===== src/rtl/stopwatch_pkg.sv =====
// Shared types and constants for the stopwatch command front end.
package stopwatch_pkg;

  typedef enum logic [1:0] {
    IDLE    = 2'd0,
    ISSUE   = 2'd1,
    LOCKOUT = 2'd2
  } state_t;

  localparam int   NUM_CMDS    = 3;
  localparam int   CMD_START   = 0;
  localparam int   CMD_PAUSE   = 1;
  localparam int   CMD_STOP    = 2;
  localparam logic KEY_PRESSED = 1'b0;

  // Keeps counters at least one bit wide when a parameter is 1.
  function automatic int cnt_width(input int n);
    return (n > 1) ? $clog2(n) : 1;
  endfunction

endpackage


===== src/rtl/stopwatch_cmd_ctrl_if.sv =====
// Key inputs and command outputs between the board keys and the stopwatch core.
interface stopwatch_cmd_ctrl_if;
  logic key_start_n;
  logic key_pause_n;
  logic key_stop_n;
  logic start;
  logic pause;
  logic stop;
  logic busy;
  logic cmd_dropped;

  modport master (
    output key_start_n, key_pause_n, key_stop_n,
    input  start, pause, stop, busy, cmd_dropped
  );

  modport slave (
    input  key_start_n, key_pause_n, key_stop_n,
    output start, pause, stop, busy, cmd_dropped
  );
endinterface


===== src/rtl/key_debouncer.sv =====
// Per-key synchroniser, debouncer and registered press-event detector.
// Debounce counter present only with STOPWATCH_CMD_DEBOUNCE_EN defined.
module key_debouncer
  import stopwatch_pkg::*;
#(
  parameter int DEBOUNCE_CYCLES = 500000
) (
  input  logic clk,
  input  logic rst,
  input  logic key_n,
  output logic press
);

  logic sync_1, sync_2, stable, stable_d;

  always_ff @(posedge clk or negedge rst) begin
    if (!rst) begin
      sync_1 <= KEY_PRESSED;
      sync_2 <= KEY_PRESSED;
    end else begin
      sync_1 <= key_n;
      sync_2 <= sync_1;
    end
  end

`ifdef STOPWATCH_CMD_DEBOUNCE_EN
  localparam int              CW       = cnt_width(DEBOUNCE_CYCLES);
  localparam logic [CW-1:0]   CNT_LAST = CW'(DEBOUNCE_CYCLES - 1);
  logic [CW-1:0] cnt;

  always_ff @(posedge clk or negedge rst) begin
    if (!rst) begin
      stable <= KEY_PRESSED;
      cnt    <= '0;
    end else if (sync_2 == stable) begin
      cnt <= '0;
    end else if (cnt == CNT_LAST) begin
      stable <= sync_2;
      cnt    <= '0;
    end else begin
      cnt <= cnt + CW'(1);
    end
  end
`else
  logic unused_cfg;
  assign unused_cfg = ^DEBOUNCE_CYCLES;
  assign stable     = sync_2;
`endif

  // stable_d resets to pressed so a key held through reset never fires.
  always_ff @(posedge clk or negedge rst) begin
    if (!rst) begin
      stable_d <= KEY_PRESSED;
      press    <= 1'b0;
    end else begin
      stable_d <= stable;
      press    <= (stable_d != KEY_PRESSED) && (stable == KEY_PRESSED);
    end
  end

endmodule


===== src/rtl/stopwatch_cmd_ctrl.sv =====
// Stopwatch command front end: debounced keys, priority arbiter, lockout.
// Optional debounce counters controlled by STOPWATCH_CMD_DEBOUNCE_EN.
//
// state   | meaning
// IDLE    | waiting for a press event
// ISSUE   | one command pulse on the outputs, lockout counter loads
// LOCKOUT | counting down the gap, presses dropped
module stopwatch_cmd_ctrl
  import stopwatch_pkg::*;
#(
  parameter int DEBOUNCE_CYCLES = 500000,
  parameter int GAP_CYCLES      = 2500000
) (
  input  logic                  clk,
  input  logic                  rst,
  stopwatch_cmd_ctrl_if.slave   bus
);

  localparam int            GW       = cnt_width(GAP_CYCLES);
  localparam logic [GW-1:0] GAP_LOAD = GW'(GAP_CYCLES - 1);

  logic [NUM_CMDS-1:0] keys_n, press, cmd_q, cmd_next;
  logic [GW-1:0]       gap_cnt, gap_next;
  state_t              state, next_state;
  logic                dropped;

  assign keys_n[CMD_START] = bus.key_start_n;
  assign keys_n[CMD_PAUSE] = bus.key_pause_n;
  assign keys_n[CMD_STOP]  = bus.key_stop_n;

  for (genvar i = 0; i < NUM_CMDS; i++) begin : g_key
    key_debouncer #(.DEBOUNCE_CYCLES(DEBOUNCE_CYCLES)) u_key (
      .clk   (clk),
      .rst   (rst),
      .key_n (keys_n[i]),
      .press (press[i])
    );
  end

  always_ff @(posedge clk or negedge rst) begin
    if (!rst) begin
      state   <= IDLE;
      cmd_q   <= '0;
      gap_cnt <= '0;
    end else begin
      state   <= next_state;
      cmd_q   <= cmd_next;
      gap_cnt <= gap_next;
    end
  end

  always_comb begin
    next_state = state;
    cmd_next   = '0;
    gap_next   = gap_cnt;
    dropped    = 1'b0;
    unique case (state)
      IDLE: begin
        if (press[CMD_STOP])       cmd_next[CMD_STOP]  = 1'b1;
        else if (press[CMD_PAUSE]) cmd_next[CMD_PAUSE] = 1'b1;
        else if (press[CMD_START]) cmd_next[CMD_START] = 1'b1;
        if (|press) next_state = ISSUE;
        dropped = |(press & ~cmd_next);
      end
      ISSUE: begin
        gap_next   = GAP_LOAD;
        next_state = LOCKOUT;
        dropped    = |press;
      end
      LOCKOUT: begin
        dropped = |press;
        if (gap_cnt == '0) next_state = IDLE;
        else               gap_next   = gap_cnt - GW'(1);
      end
      default: next_state = IDLE;
    endcase
  end

  assign bus.start       = cmd_q[CMD_START];
  assign bus.pause       = cmd_q[CMD_PAUSE];
  assign bus.stop        = cmd_q[CMD_STOP];
  assign bus.busy        = (state != IDLE);
  assign bus.cmd_dropped = dropped;

endmodule


===== src/flat_wrapper.sv =====
// flat-port wrapper written by rule: the top's interface ports become plain ports
module stopwatch_cmd_ctrl_flat import stopwatch_pkg::*;
#(
  parameter int DEBOUNCE_CYCLES = 500000,
  parameter int GAP_CYCLES      = 2500000
)
  (clk, rst, bus_key_start_n, bus_key_pause_n, bus_key_stop_n, bus_start, bus_pause, bus_stop, bus_busy, bus_cmd_dropped);
  stopwatch_cmd_ctrl_if bus_i ();
  input  logic clk;
  input  logic rst;
  input wire logic [$bits(bus_i.key_start_n)-1:0] bus_key_start_n;
  input wire logic [$bits(bus_i.key_pause_n)-1:0] bus_key_pause_n;
  input wire logic [$bits(bus_i.key_stop_n)-1:0] bus_key_stop_n;
  output wire logic [$bits(bus_i.start)-1:0] bus_start;
  output wire logic [$bits(bus_i.pause)-1:0] bus_pause;
  output wire logic [$bits(bus_i.stop)-1:0] bus_stop;
  output wire logic [$bits(bus_i.busy)-1:0] bus_busy;
  output wire logic [$bits(bus_i.cmd_dropped)-1:0] bus_cmd_dropped;
  assign bus_i.key_start_n = bus_key_start_n;
  assign bus_i.key_pause_n = bus_key_pause_n;
  assign bus_i.key_stop_n = bus_key_stop_n;
  assign bus_start = bus_i.start;
  assign bus_pause = bus_i.pause;
  assign bus_stop = bus_i.stop;
  assign bus_busy = bus_i.busy;
  assign bus_cmd_dropped = bus_i.cmd_dropped;
  stopwatch_cmd_ctrl #(.DEBOUNCE_CYCLES(DEBOUNCE_CYCLES), .GAP_CYCLES(GAP_CYCLES)) u_core (.clk(clk), .rst(rst), .bus(bus_i));
endmodule

===== config.mk =====
export PLATFORM = asap7
export DESIGN_NAME = stopwatch_cmd_ctrl_flat
export DESIGN_NICKNAME = d
export VERILOG_FILES = /design/src/rtl/stopwatch_pkg.sv /design/src/rtl/stopwatch_cmd_ctrl_if.sv /design/src/rtl/key_debouncer.sv /design/src/rtl/stopwatch_cmd_ctrl.sv /design/src/flat_wrapper.sv
export SDC_FILE = /design/constraint.sdc
export NUM_CORES = 1
export LEC_CHECK = 0
export BUFFER_PORTS_ARGS = -buffer_cell BUFx2_ASAP7_75t_R
export CAP_MARGIN = 5
export CORE_MARGIN = 1
export CORE_UTILIZATION = 55
export CORNER = TC
export DETAILED_ROUTE_END_ITERATION = 8
export PLACE_DENSITY = 0.75
export SLEW_MARGIN = 20
export SYNTH_ARGS = -nofsm -noshare
export SYNTH_HDL_FRONTEND = slang
export SYNTH_SLANG_ARGS = --single-unit

===== constraint.sdc =====
# times in ps, capacitances in fF
create_clock -name clk -period 870 [get_ports clk]
set_input_delay 174 -clock clk [delete_from_list [all_inputs] [get_ports clk]]
set_output_delay 174 -clock clk [all_outputs]
set_load 0.5 [all_outputs]

# Word-level counts from Yosys, hierarchy flattened
# Cells that the tools add are included.
[totals]
register_bits = 39
in_bits = 5
out_inout_bits = 5
elab_cells = 52
[classes]
n_addsub = 1
n_eq_ne = 5
muxes = 14
bitwise_logic = 5
reduce_logical = 12
[ops]
columns = ["cell", "count"]
rows = [
  ["$pmux 22 s2", 1],
  ["$logic_not 22->1", 1],
  ["$mux 22", 1],
  ["$sub 22x1->22 const B", 1],
  ["$mux 2", 4],
  ["$pmux 2 s3", 1],
  ["$reduce_or 3->1", 2],
  ["$mux 1", 5],
  ["$ne 2x1->1 const B", 2],
  ["$reduce_and 2->1", 2],
  ["$reduce_bool 2->1", 2],
  ["$and 3x3->3", 1],
  ["$logic_and 1x1->1", 3],
  ["$mux 3", 1],
  ["$not 1->1", 3],
  ["$not 3->3", 1],
  ["$eq 2x1->1 const B", 1],
  ["$eq 2x2->1 const B", 1],
  ["$logic_not 2->1", 1],
  ["$ne 2x2->1 const B", 1],
  ["$pmux 1 s2", 1],
  ["$reduce_or 2->1", 1],
]

# Logic depth before layout (Yosys ltp)
# Gate-level depths: netlist of run 1.
[depth]
word_depth = 8
depth_mapped = 7
mapped_depth_nobuf = 5

# By module
# Synthesis of run 1 repeated with hierarchy kept, for this count alone.
[unflattened]
hier_cells = 185
area_unflattened_um2 = 28.314
[modules_own_cells]
columns = ["module", "instances", "cells_per_inst", "area_per_inst_um2", "seq_area_each_um2"]
rows = [
  ["stopwatch_cmd_ctrl", 1, 158, 22.672, 10.235],
  ["key_debouncer", 3, 9, 1.881, 1.516],
]

# Least setup slack after synthesis of run 1
# No wires, ideal clock.
[synth_timing]
kind = "register to output"
start = "register u_core.state[1]"
end = "output port bus_cmd_dropped"
t_arrival_ps = 167.6
required_time_ps = 696.0
path_slack_ps = 528.4
stages_incl_launch_ff = 4
path_buffers = 1
cell_sequence = "DFFASRHQNx1 BUFx2 OR2x2 OA211x2"
[synth_between]
elab_chain_cells = 3
elab_cells_between_ends = 5
cone_classes = "eq/ne (2); mux (1); reduce/logical (2)"
[synth_lines]
columns = ["item", "line", "rtl"]
rows = [
  ["start: declaration", "stopwatch_cmd_ctrl.sv:24", "state_t state, next_state;"],
  ["start signal: assignment", "stopwatch_cmd_ctrl.sv:46", "state <= next_state;"],
  ["$eq 2x1->1 / $eq 2x2->1 (equally long branches)", "stopwatch_cmd_ctrl.sv:57", "unique case (state)"],
  ["$reduce_or 2->1 (no line)", "--", ""],
  ["$pmux 1 s2 *", "stopwatch_cmd_ctrl.sv:57", ""],
  ["end: declaration", "flat_wrapper.sv:18", "output wire logic [$bits(bus_i.cmd_dropped)-1:0] bus_cmd_dropped;"],
]
# Mark *: on every way between the ends. The rest lies on a longest branch, timed or not.

# Worst setup path after layout of run 1
# Same ends and word-level chain as after synthesis.

==> results.md, run 1 <==
- Status: complete, no violations
- Reg-to-Reg End: u_core.gap_cnt[6]
- #FFs+latches synth: 39
- Main flop type after synthesis: DFFASRHQNx1
- Slew Limit Fails: 0
- R2r startpoint: u_core.gap_cnt[0]
- M4 wire length: 41 um
- Final Hold Fails: 0
- M3 Wirelength: 224 um
- Post-DR wirelength/cell: 1.55 um
- HPWL after DPL: 316 um
- Gr ovfl total: 0
- FF-to-FF setup slack: about 520 ps
- Cell taking the most area after synthesis: DFFASRHQNx1
- Worst hold margin: 44.4 ps
- Total track usage: 0.0698
- Global-route wire length before repair: 776 um
- Worst hold path type: reg -> reg
- CP Class: reg -> out
- Sequential area share after synthesis: 0.523
- M2 WL: 176 um
- Starting Density: 0.565
- Port Buffer Count: 9
- Total die area: 84.1 um^2
- Hold depth: 1
- Nets: about 240
- Reg2reg path depth: 5
- Clock root buffer: BUFx2
- Power density over the cells: 3750 nW/um^2
- Core area: 50.0 um^2
- Maximum clock rate: 2260 MHz
- Clock sinks: 39
- Worst vdd ir: slightly above 0.0009 V
- Area of the multi-input gates: 11.9 um^2
- Crit share post-route: 0.510
- Mean Syn Cell Area: roughly 0.15 um^2
- Crit path DAT: 269 ps
- Vias in the first global route: 1,688
- Slew HR: 0.484
- RSZ-0062 raised after global routing: false
- DR iter-0 viols: 36
- Fill cell count: 265
- Deepest level of the CTS H-tree: 2
- Hold-fix buffers, CTS: 0
- Leak: 21.5 nW
- # setup viols final: 0
- Asr flop ratio synth: 1.00
- DRT Pass-1 Iters: 3
- Clock-pin slew on the worst setup and hold paths: 40 ps
- Io pins: 10
- Gate Count Post-Synth: roughly 190
- Placement Rows: 26
- Placed cell count: 282
- Crit start category: flip-flop
- Final wirelength: 450 um
- Worst-Margin Slew: 165 ps
- Remaining DRCs: 0
- Largest net degree at the start of global routing: 40
- Post-CTS sizing: 0
- CTS tree: done
- CP required: 696 ps
- Area grow syn2layout: 14.4%
- Hold Path Origin: u_core.g_key[0].u_key.sync_1
- Via density: roughly 6.5
- CTS buffer count: 5
- Share of layout cells above drive strength 1: 0.197
- Worst skew pair latency: 55 ps
- Ys Warns: 1
- Critical path capture point type: output pin
- Clock skew: 6.18 ps
- GPL Wtd Cong: between 0.5 and 0.6
- Cell Count, Final, Fillers Out: 290
- Setup bufs post-CTS: 0
- CP Max Fanout: 13
- Hold EP: u_core.g_key[0].u_key.stable
- Setup_tns: 0 ps
- Top post-synthesis cells by area: DFFASRHQNx1 52%, NAND2x1 5.6%, AO21x1 4.0%
- Area fraction of the dominant cell type after synthesis: 0.523
- Max-cap violation count: 0
- Min Tclk post-route: around 440 ps
- Post-synth cell types: 27
- Vias: roughly 1.9k
- Die H: 9.17 um
- Final core utilization: 0.647
- Max clock buf depth: 2
- Die width: 9.17 um
- Post-Syn Area: 28.3 um^2
- Antenna-violating nets left: 0
- FF+latch area: ~15 um^2
- # diodes: 0
-- synth_stat cells (all sizes together), types with 2 or more instances --
cell	n
OA21	5
NAND3	2
AND2	9
DFFASRHQN	39
AND4	16
NOR2	10
OA211	4
OR2	3
AOI211	2
OAI21	6
BUF	5
AND5	3
OR5	2
INV	25
AO21	13
OR3	5
AND3	12
AOI21	4
NAND2	18
-- sequential cells by signal, summed over array words and instances (netlist names) --
| name | count |
|---|---|
| u_core.gap_cnt | 22 |
| u_core.cmd_q | 3 |
| u_core.g_key.u_key.press | 3 |
| u_core.g_key.u_key.stable | 3 |
| u_core.g_key.u_key.stable_d | 3 |
| u_core.g_key.u_key.sync_1 | 3 |
| u_core.state | 2 |
-- area by class of cell --
class,instances,share of cell area
Timing Repair Buffer,9,0.0203
Tap cell,52,0.0469
Clock inverter,2,0.00541
Clock buffer,6,0.0176
Sequential cell,39,0.457
Multi-Input combinational cell,118,0.366
Inverter,25,0.0338
Tie cell,39,0.0527
-- layout by cell type (no fill, tap or decap), types with 6 or more instances in the layout --
| master | instances |
|---|---|
| AND2x2 | 8 |
| AND3x1 | 12 |
| BUFx2 | 14 |
| DFFASRHQNx1 | 39 |
| INVx1 | 25 |
| AO21x1 | 13 |
| NAND2x1 | 18 |
| NOR2x1 | 10 |
| AND4x1 | 9 |
| TIEHIx1 | 39 |
| AND4x2 | 7 |
| OAI21x1 | 6 |
-- logic make-up after synthesis --
| logic type | Yosys count | share of synthesized area |
|---|---|---|
| AND/OR/NAND/NOR | 80 | 0.272 |
| adder cells (fa/ha/maj) | 1 | 0.00464 |
| other | 1 | 0.00155 |
| AO/OA/AOI/OAI | 37 | 0.143 |
| buffers and inverters | 30 | 0.0567 |
| flip-flops | 39 | 0.523 |
-- power breakdown --
part           internal, W  switching [W]   total, W  leakage [nW]
combinational    0.0000128      0.0000231  0.0000359          13.9
clock            0.0000119      0.0000185  0.0000304         0.853
sequential       0.0000467     0.00000850  0.0000552          6.74
-- worst max-delay path by stage --
stage	start	endpoint	slack, ps	cells after the start
after floorplan	u_core.state[1]	bus_cmd_dropped	528	3
after global placement	u_core.state[1]	bus_cmd_dropped	495	3
after detailed placement	u_core.state[1]	bus_cmd_dropped	491	3
after CTS	u_core.state[1]	bus_cmd_dropped	424	3
after global routing	u_core.state[1]	bus_cmd_dropped	415	3
final	u_core.state[1]	bus_cmd_dropped	427	3
-- worst max-delay path, cell delays in order (launching register included) --
cell and delay (ps):
DFFASRHQNx1 105, NAND2x1 53, OA211x2 38, BUFx2 18
-- per-stage QoR --
step / setup slack (ps) / total power (W) / area [um^2]
after floorplan: 528 / 0.0000885 / 29.9
after global placement: 495 / 0.0000918 / 31.6
after detailed placement: 491 / 0.0000923 / 31.6
after CTS: 424 / 0.000122 / 32.4
after global routing: 415 / 0.000126 / 32.4
final: 427 / 0.000121 / 32.4
-- routing by layer --
| layer | vias to the layer above | global-route usage | share of wire |
|---|---|---|---|
| M1 | 708 | - | - |
| M2 | 1053 | 0.166 | 0.39 |
| M3 | 118 | 0.136 | 0.50 |
| M4 | 11 | 0.0206 | 0.091 |
| M5 | 0 | 0.0185 | 0.018 |
| M6 | 0 | 0 | 0 |
| M7 | - | 0 | 0 |
No activity file was read; power rests on OpenSTA's default activity.
==> inputs of run 2 (changes only) <==
- clock period: 870 -> 450 ps (I/O delays scaled with it)
==> results.md, run 2 (synthesis gave the netlist of run 1 again) <==
- Biggest register: u_core.gap_cnt
- DRT Pass-1 Iters: 4 (+1)
- DR iter-0 viols: 29 (-19%)
- DP Worst Slack: 116 ps (-375 ps)
- Status: complete, no violations
- Critical path capture point type: output pin
- Deepest level of the CTS H-tree: 2 (unchanged)
- CP Max Fanout: 13 (unchanged)
- Setup_tns: 0 ps (unchanged)
- Total track usage: 0.0670 (-0.00278)
- M3 Wirelength: 221 um (-1.3%)
- Port Buffer Count: 9 (unchanged)
- Placement Rows: 26 (unchanged)
- Post-DR wirelength/cell: 1.49 um (-3.7%)
- RSZ-0062 raised after global routing: false
- Die H: 9.17 um (unchanged)
- Clock-pin slew on the worst setup and hold paths: 35 ps (-5 ps)
- Crit share post-route: 0.811
- Area of the multi-input gates: 11.9 um^2 (unchanged)
- Io pins: 10 (unchanged)
- Share of layout cells above drive strength 1: 0.194 (-0.00339)
- M2 WL: 167 um (-5.1%)
- Largest net degree at the start of global routing: 40 (unchanged)
- CTS buffer count: 5 (unchanged)
- Crit-path cells: NAND2x1, OA211x2, BUFx2
- Min Tclk post-route: 365 ps
- Clock skew: 6.56 ps (+0.381 ps)
- Maximum clock rate: 2740 MHz
- Max clock buf depth: 2 (unchanged)
- Worst vdd ir: 0.00141 V (+55%)
- CP Class: reg -> out
- Worst path slowest cell: DFFASRHQNx1
- Nets: 242 (unchanged)
- Leak: 21.2 nW (-1.5%)
- Crit start category: flip-flop
- Vias: 1,858 (-1.7%)
- Post-CTS sizing: 0 (unchanged)
- HPWL after DPL: 299 um (-5.2%)
- Hold-fix buffers, CTS: 0 (unchanged)
- CTS tree: done
- M4 wire length: 34 um (-17%)
- FF+latch area: 14.8 um^2 (unchanged)
- Total die area: 84.1 um^2 (unchanged)
- Setup bufs post-CTS: 0 (unchanged)
- Worst-Margin Slew: 166 ps (+1.25 ps)
- Power density over the cells: 6930 nW/um^2 (+85%)
- Final WS setup: 85.1 ps (-341 ps)
- Worst skew pair latency: 54 ps (-2 ps)
- Area grow syn2layout: 13.6%
- Remaining DRCs: 0 (unchanged)
- Via density: 6.43 (-1.4%)
- Pwr Total: 0.000223 W (+83%)
- Slew Limit Fails: 0 (unchanged)
- # diodes: 0 (unchanged)
- Max-cap violation count: 0 (unchanged)
- Clock root buffer: BUFx2
- Slew HR: 0.480 (-0.00390)
- Gr ovfl total: 0 (unchanged)
- Fill cell count: 276 (+4.2%)
- CP max stage delay: 106 ps (about the same)
- Die width: 9.17 um (unchanged)
- CP required: 360 ps (-336 ps)
- Most frequent cells in the layout: 39 x DFFASRHQNx1, 39 x TIEHIx1, 25 x INVx1
- Clock sinks: 39 (unchanged)
- Global-route wire length before repair: 734 um (-5.4%)
- Final Hold Fails: 0 (unchanged)
- Delay-heaviest family, CP: flip-flops
- Starting Density: 0.565 (unchanged)
- Core area: 50.0 um^2 (unchanged)
- Antenna-violating nets left: 0 (unchanged)
- Vias in the first global route: 1,681 (-0.41%)
- Final wirelength: 432 um (-4.0%)
- GPL Wtd Cong: 0.509 (-1.6%)
- Worst hold path type: in -> reg
- Critical path buffer and inverter count: 1 (unchanged)
- # setup viols final: 0 (unchanged)
- Largest register FFs: 22 (unchanged)
- Crit path DAT: 275 ps (+6 ps)
==> run 2: changes by cell type in the layout (fill, tap and decap cells not counted) <==
cell    previous run  this run
BUFx10             1         0
INVx5              1         0
INVx4              0         1
==> run 2: metal layers <==
metal	GRT usage	part of all wire	up-vias
M3	0.133	0.51	103
M1	-	-	707
M6	0	0	0
M7	0	0	-
M4	0.0187	0.079	12
M5	0.0180	0.021	0
M2	0.157	0.39	1036
==> run 2: layout make-up <==
cell class,instances,area share
clock buffer,5,0.0113
tie,39,0.0531
inverter,25,0.0340
multi-input combinational,118,0.369
timing repair buffer,9,0.0204
sequential,39,0.460
clock inverter,2,0.00499
tap,52,0.0472
==> run 2: path summary, 6_finish.rpt <==
path | startpoint | endpoint | slack, ps | depth (start not counted)
hold reg to reg | u_core.g_key[1].u_key.stable_d | u_core.g_key[1].u_key.press | 43 | 1
max in group asynchronous | rst | u_core.g_key[2].u_key.sync_1 | 351 | 1
min in group asynchronous | rst | u_core.gap_cnt[2] | 63 | 1
setup reg to reg | u_core.gap_cnt[0] | u_core.gap_cnt[6] | 103 | 5
hold / removal | bus_key_start_n | u_core.g_key[0].u_key.sync_1 | 32 | 1
setup / recovery | u_core.state[1] | bus_cmd_dropped | 85 | 3
==> run 2: power breakdown <==
group / switching [W] / internal, W / leakage [nW]
sequential: 0.0000164 / 0.0000904 / 6.74
combinational: 0.0000446 / 0.0000247 / 13.9
clock: 0.0000332 / 0.0000134 / 0.520
==> run 2: worst register-to-register path, stage delays in order, from the launching register on <==
cell         delay, ps
DFFASRHQNx1         90
AND4x2              55
AND4x2              53
AOI21x1             53
NAND3x1             43
AO32x1              33
==> run 2: per-stage QoR <==
step | instance area [um^2] | utilization | hold WS (ps) | cells
after CTS | 32.1 | 0.642 | 29.8 | 289
after global placement | 31.6 | 0.632 | 46.6 | 282
after floorplan | 29.9 | - | 46.6 | 226
after detailed placement | 31.6 | 0.632 | 47.5 | 282
final | 32.1 | 0.642 | 31.5 | 289
after global routing | 32.1 | 0.642 | 25.3 | 289
==> inputs of run 3 (changes only) <==
- PLACE_DENSITY: 0.75 -> 0.77
- clock period: 450 -> 325 ps (I/O delays scaled with it)
==> results.md, run 3 (synthesis gave the netlist of run 1 again) <==
- Status: complete, no violations
- FF-to-FF setup slack: 9 ps (-94 ps)
- Clock sinks: 39 (unchanged)
- Post-CTS sizing: 0 (unchanged)
- Share of layout cells above drive strength 1: 0.242 (+0.0480)
- CP Max Fanout: 10 (-3)
- Slew Limit Fails: 0 (unchanged)
- R2r startpoint: u_core.gap_cnt[4]
- Setup bufs post-CTS: 0 (unchanged)
- Final wirelength: 453 um (+4.9%)
- M4 Usage GRT: 0.0163 (-0.00239)
- Leak: 23.9 nW (+13%)
- Maximum clock rate: between 3000 and 4000 MHz
- Die H: 9.17 um (unchanged)
- Nets: 256 (+5.8%)
- Area grow syn2layout: 18.9%
- Core area: 50.0 um^2 (unchanged)
- Post-DR wirelength/cell: 1.49 um (-0.31%)
- GR peak layer: M2
- Clock-pin slew on the worst setup and hold paths: 40 ps (+5 ps)
- Final Hold Fails: 0 (unchanged)
- Starting Density: 0.565 (unchanged)
- Io pins: 10 (unchanged)
- Worst hold path type: in -> reg
- Cell Count, Final, Fillers Out: 304 (+5.2%)
- Clock root buffer: BUFx2
- M2 GRT Util: 0.165 (+0.00738)
- Crit path DAT: 355 ps (+80 ps)
- Via density: 6.35 (-1.3%)
- Slew HR: 0.483 (+0.00251)
- Pwr Total: 0.000339 W (+52%)
- Biggest register: u_core.gap_cnt
- Total track usage: 0.0693 (+0.00228)
- Hold Path Origin: bus_key_start_n
- Worst-Margin Slew: 166 ps (-0.804 ps)
- Max-cap violation count: 0 (unchanged)
- HPWL after DPL: 329 um (+9.7%)
- CTS buffer count: 5 (unchanged)
- Largest register FFs: 22 (unchanged)
- GPL Wtd Cong: 0.515 (+1.1%)
- DRT Pass-1 Iters: 2 (-2)
- Vias: 1,930 (+3.9%)
- Vias in the first global route: 1,708 (+1.6%)
- Reg2reg path depth: 6 (+1)
- Final core utilization: 0.672 (+0.0297)
- Clock skew: 6.63 ps (+0.0710 ps)
- Port Buffer Count: 9 (unchanged)
- Worst vdd ir: 0.00271 V (+92%)
- Max clock buf depth: 2 (unchanged)
- Deepest level of the CTS H-tree: 2 (unchanged)
- Setup_tns: 0 ps (unchanged)
- Critical path capture point type: flip-flop
- Antenna-violating nets left: 0 (unchanged)
- Reg-to-Reg End: u_core.gap_cnt[10]
- Remaining DRCs: 0 (unchanged)
- DR iter-0 viols: 42 (+45%)
- Total die area: 84.1 um^2 (unchanged)
- Power density over the cells: 10,100 nW/um^2 (+45%)
- Hold-fix buffers, CTS: 0 (unchanged)
- Placement Rows: 26 (unchanged)
- RSZ-0062 raised after global routing: false
- Hold EP: u_core.g_key[0].u_key.sync_1
- Global-route wire length before repair: 771 um (+5.0%)
- Crit start category: flip-flop
- # setup viols final: 0 (unchanged)
- Crit share post-route: 0.973
- Die width: 9.17 um (unchanged)
- CP required: 363 ps (+3 ps)
- CTS tree: done
- GR Util M3: 0.140 (+0.00736)
- Min Tclk post-route: 316 ps
- # diodes: 0 (unchanged)
- Gr ovfl total: 0 (unchanged)
- Most frequent cells in the layout: 39 x DFFASRHQNx1, 39 x TIEHIx1, 25 x INVx1
- Largest net degree at the start of global routing: 40 (unchanged)
- Hold depth: 1 (unchanged)
- Worst skew pair latency: 56 ps (+2 ps)
- Placed cell count: 295 (+4.6%)
- CP Class: reg -> reg
[run 3: cell count changes in the layout (fill, tap and decap cells not counted)]
cell / change
BUFx8: +1
BUFx3: +13
INVx4: -1
BUFx6f: +1
INVx6: +1
[run 3: worst max path at each step]
stage                                  from                  to  slack [ps]  cells after the start
after floorplan           u_core.gap_cnt[0]  u_core.gap_cnt[21]          33                      7
after detailed placement  u_core.gap_cnt[4]  u_core.gap_cnt[10]          21                      6
after CTS                   u_core.state[0]     bus_cmd_dropped          10                      3
after global routing      u_core.gap_cnt[4]  u_core.gap_cnt[10]           4                      6
after global placement    u_core.gap_cnt[4]  u_core.gap_cnt[10]          24                      6
final                     u_core.gap_cnt[4]  u_core.gap_cnt[10]           9                      6
[run 3: layer usage]
| metal | up-vias | wire, um |
|---|---|---|
| M7 | - | 0 |
| M6 | 0 | 0 |
| M5 | 0 | 6 |
| M4 | 8 | 42 |
| M3 | 107 | 230 |
| M2 | 1079 | 174 |
| M1 | 736 | - |
[run 3: worst max-delay path: stages, from the launching register on]
cell	delay, ps
DFFASRHQNx1	77
AND4x2	49
AND4x2	51
AOI21x1	41
BUFx6f	34
NAND2x1	18
OA21x2	26
[run 3: layout make-up]
class | instances | area, um^2
Timing Repair Buffer | 23 | 1.94
Multi-Input combinational cell | 118 | 11.9
Fill cell | 272 | 16.4
Tap cell | 52 | 1.52
Inverter | 25 | 1.09
Clock inverter | 2 | 0.190
Clock buffer | 6 | 0.539
Tie cell | 39 | 1.71
Sequential cell | 39 | 14.8
[run 3: through the flow]
stage | hold WS (ps) | area, um^2 | setup WS (ps)
global placement | 46.9 | 32.8 | 24.3
CTS | 3.53 | 33.5 | 9.97
detailed placement | 47.3 | 32.8 | 21.3
finish | 3.98 | 33.6 | 8.76
global route | 0.573 | 33.6 | 4.01
floorplan | 43.8 | 29.9 | 33.5
[run 3: power breakdown]
group	internal [W]	total (W)	leakage, nW	switching (W)
Sequential	0.000125	0.000135	6.74	0.00000961
Clock	0.0000295	0.0000793	0.810	0.0000498
Combinational	0.0000481	0.000125	16.4	0.0000767
Total	0.000203	0.000339	23.9	0.000136
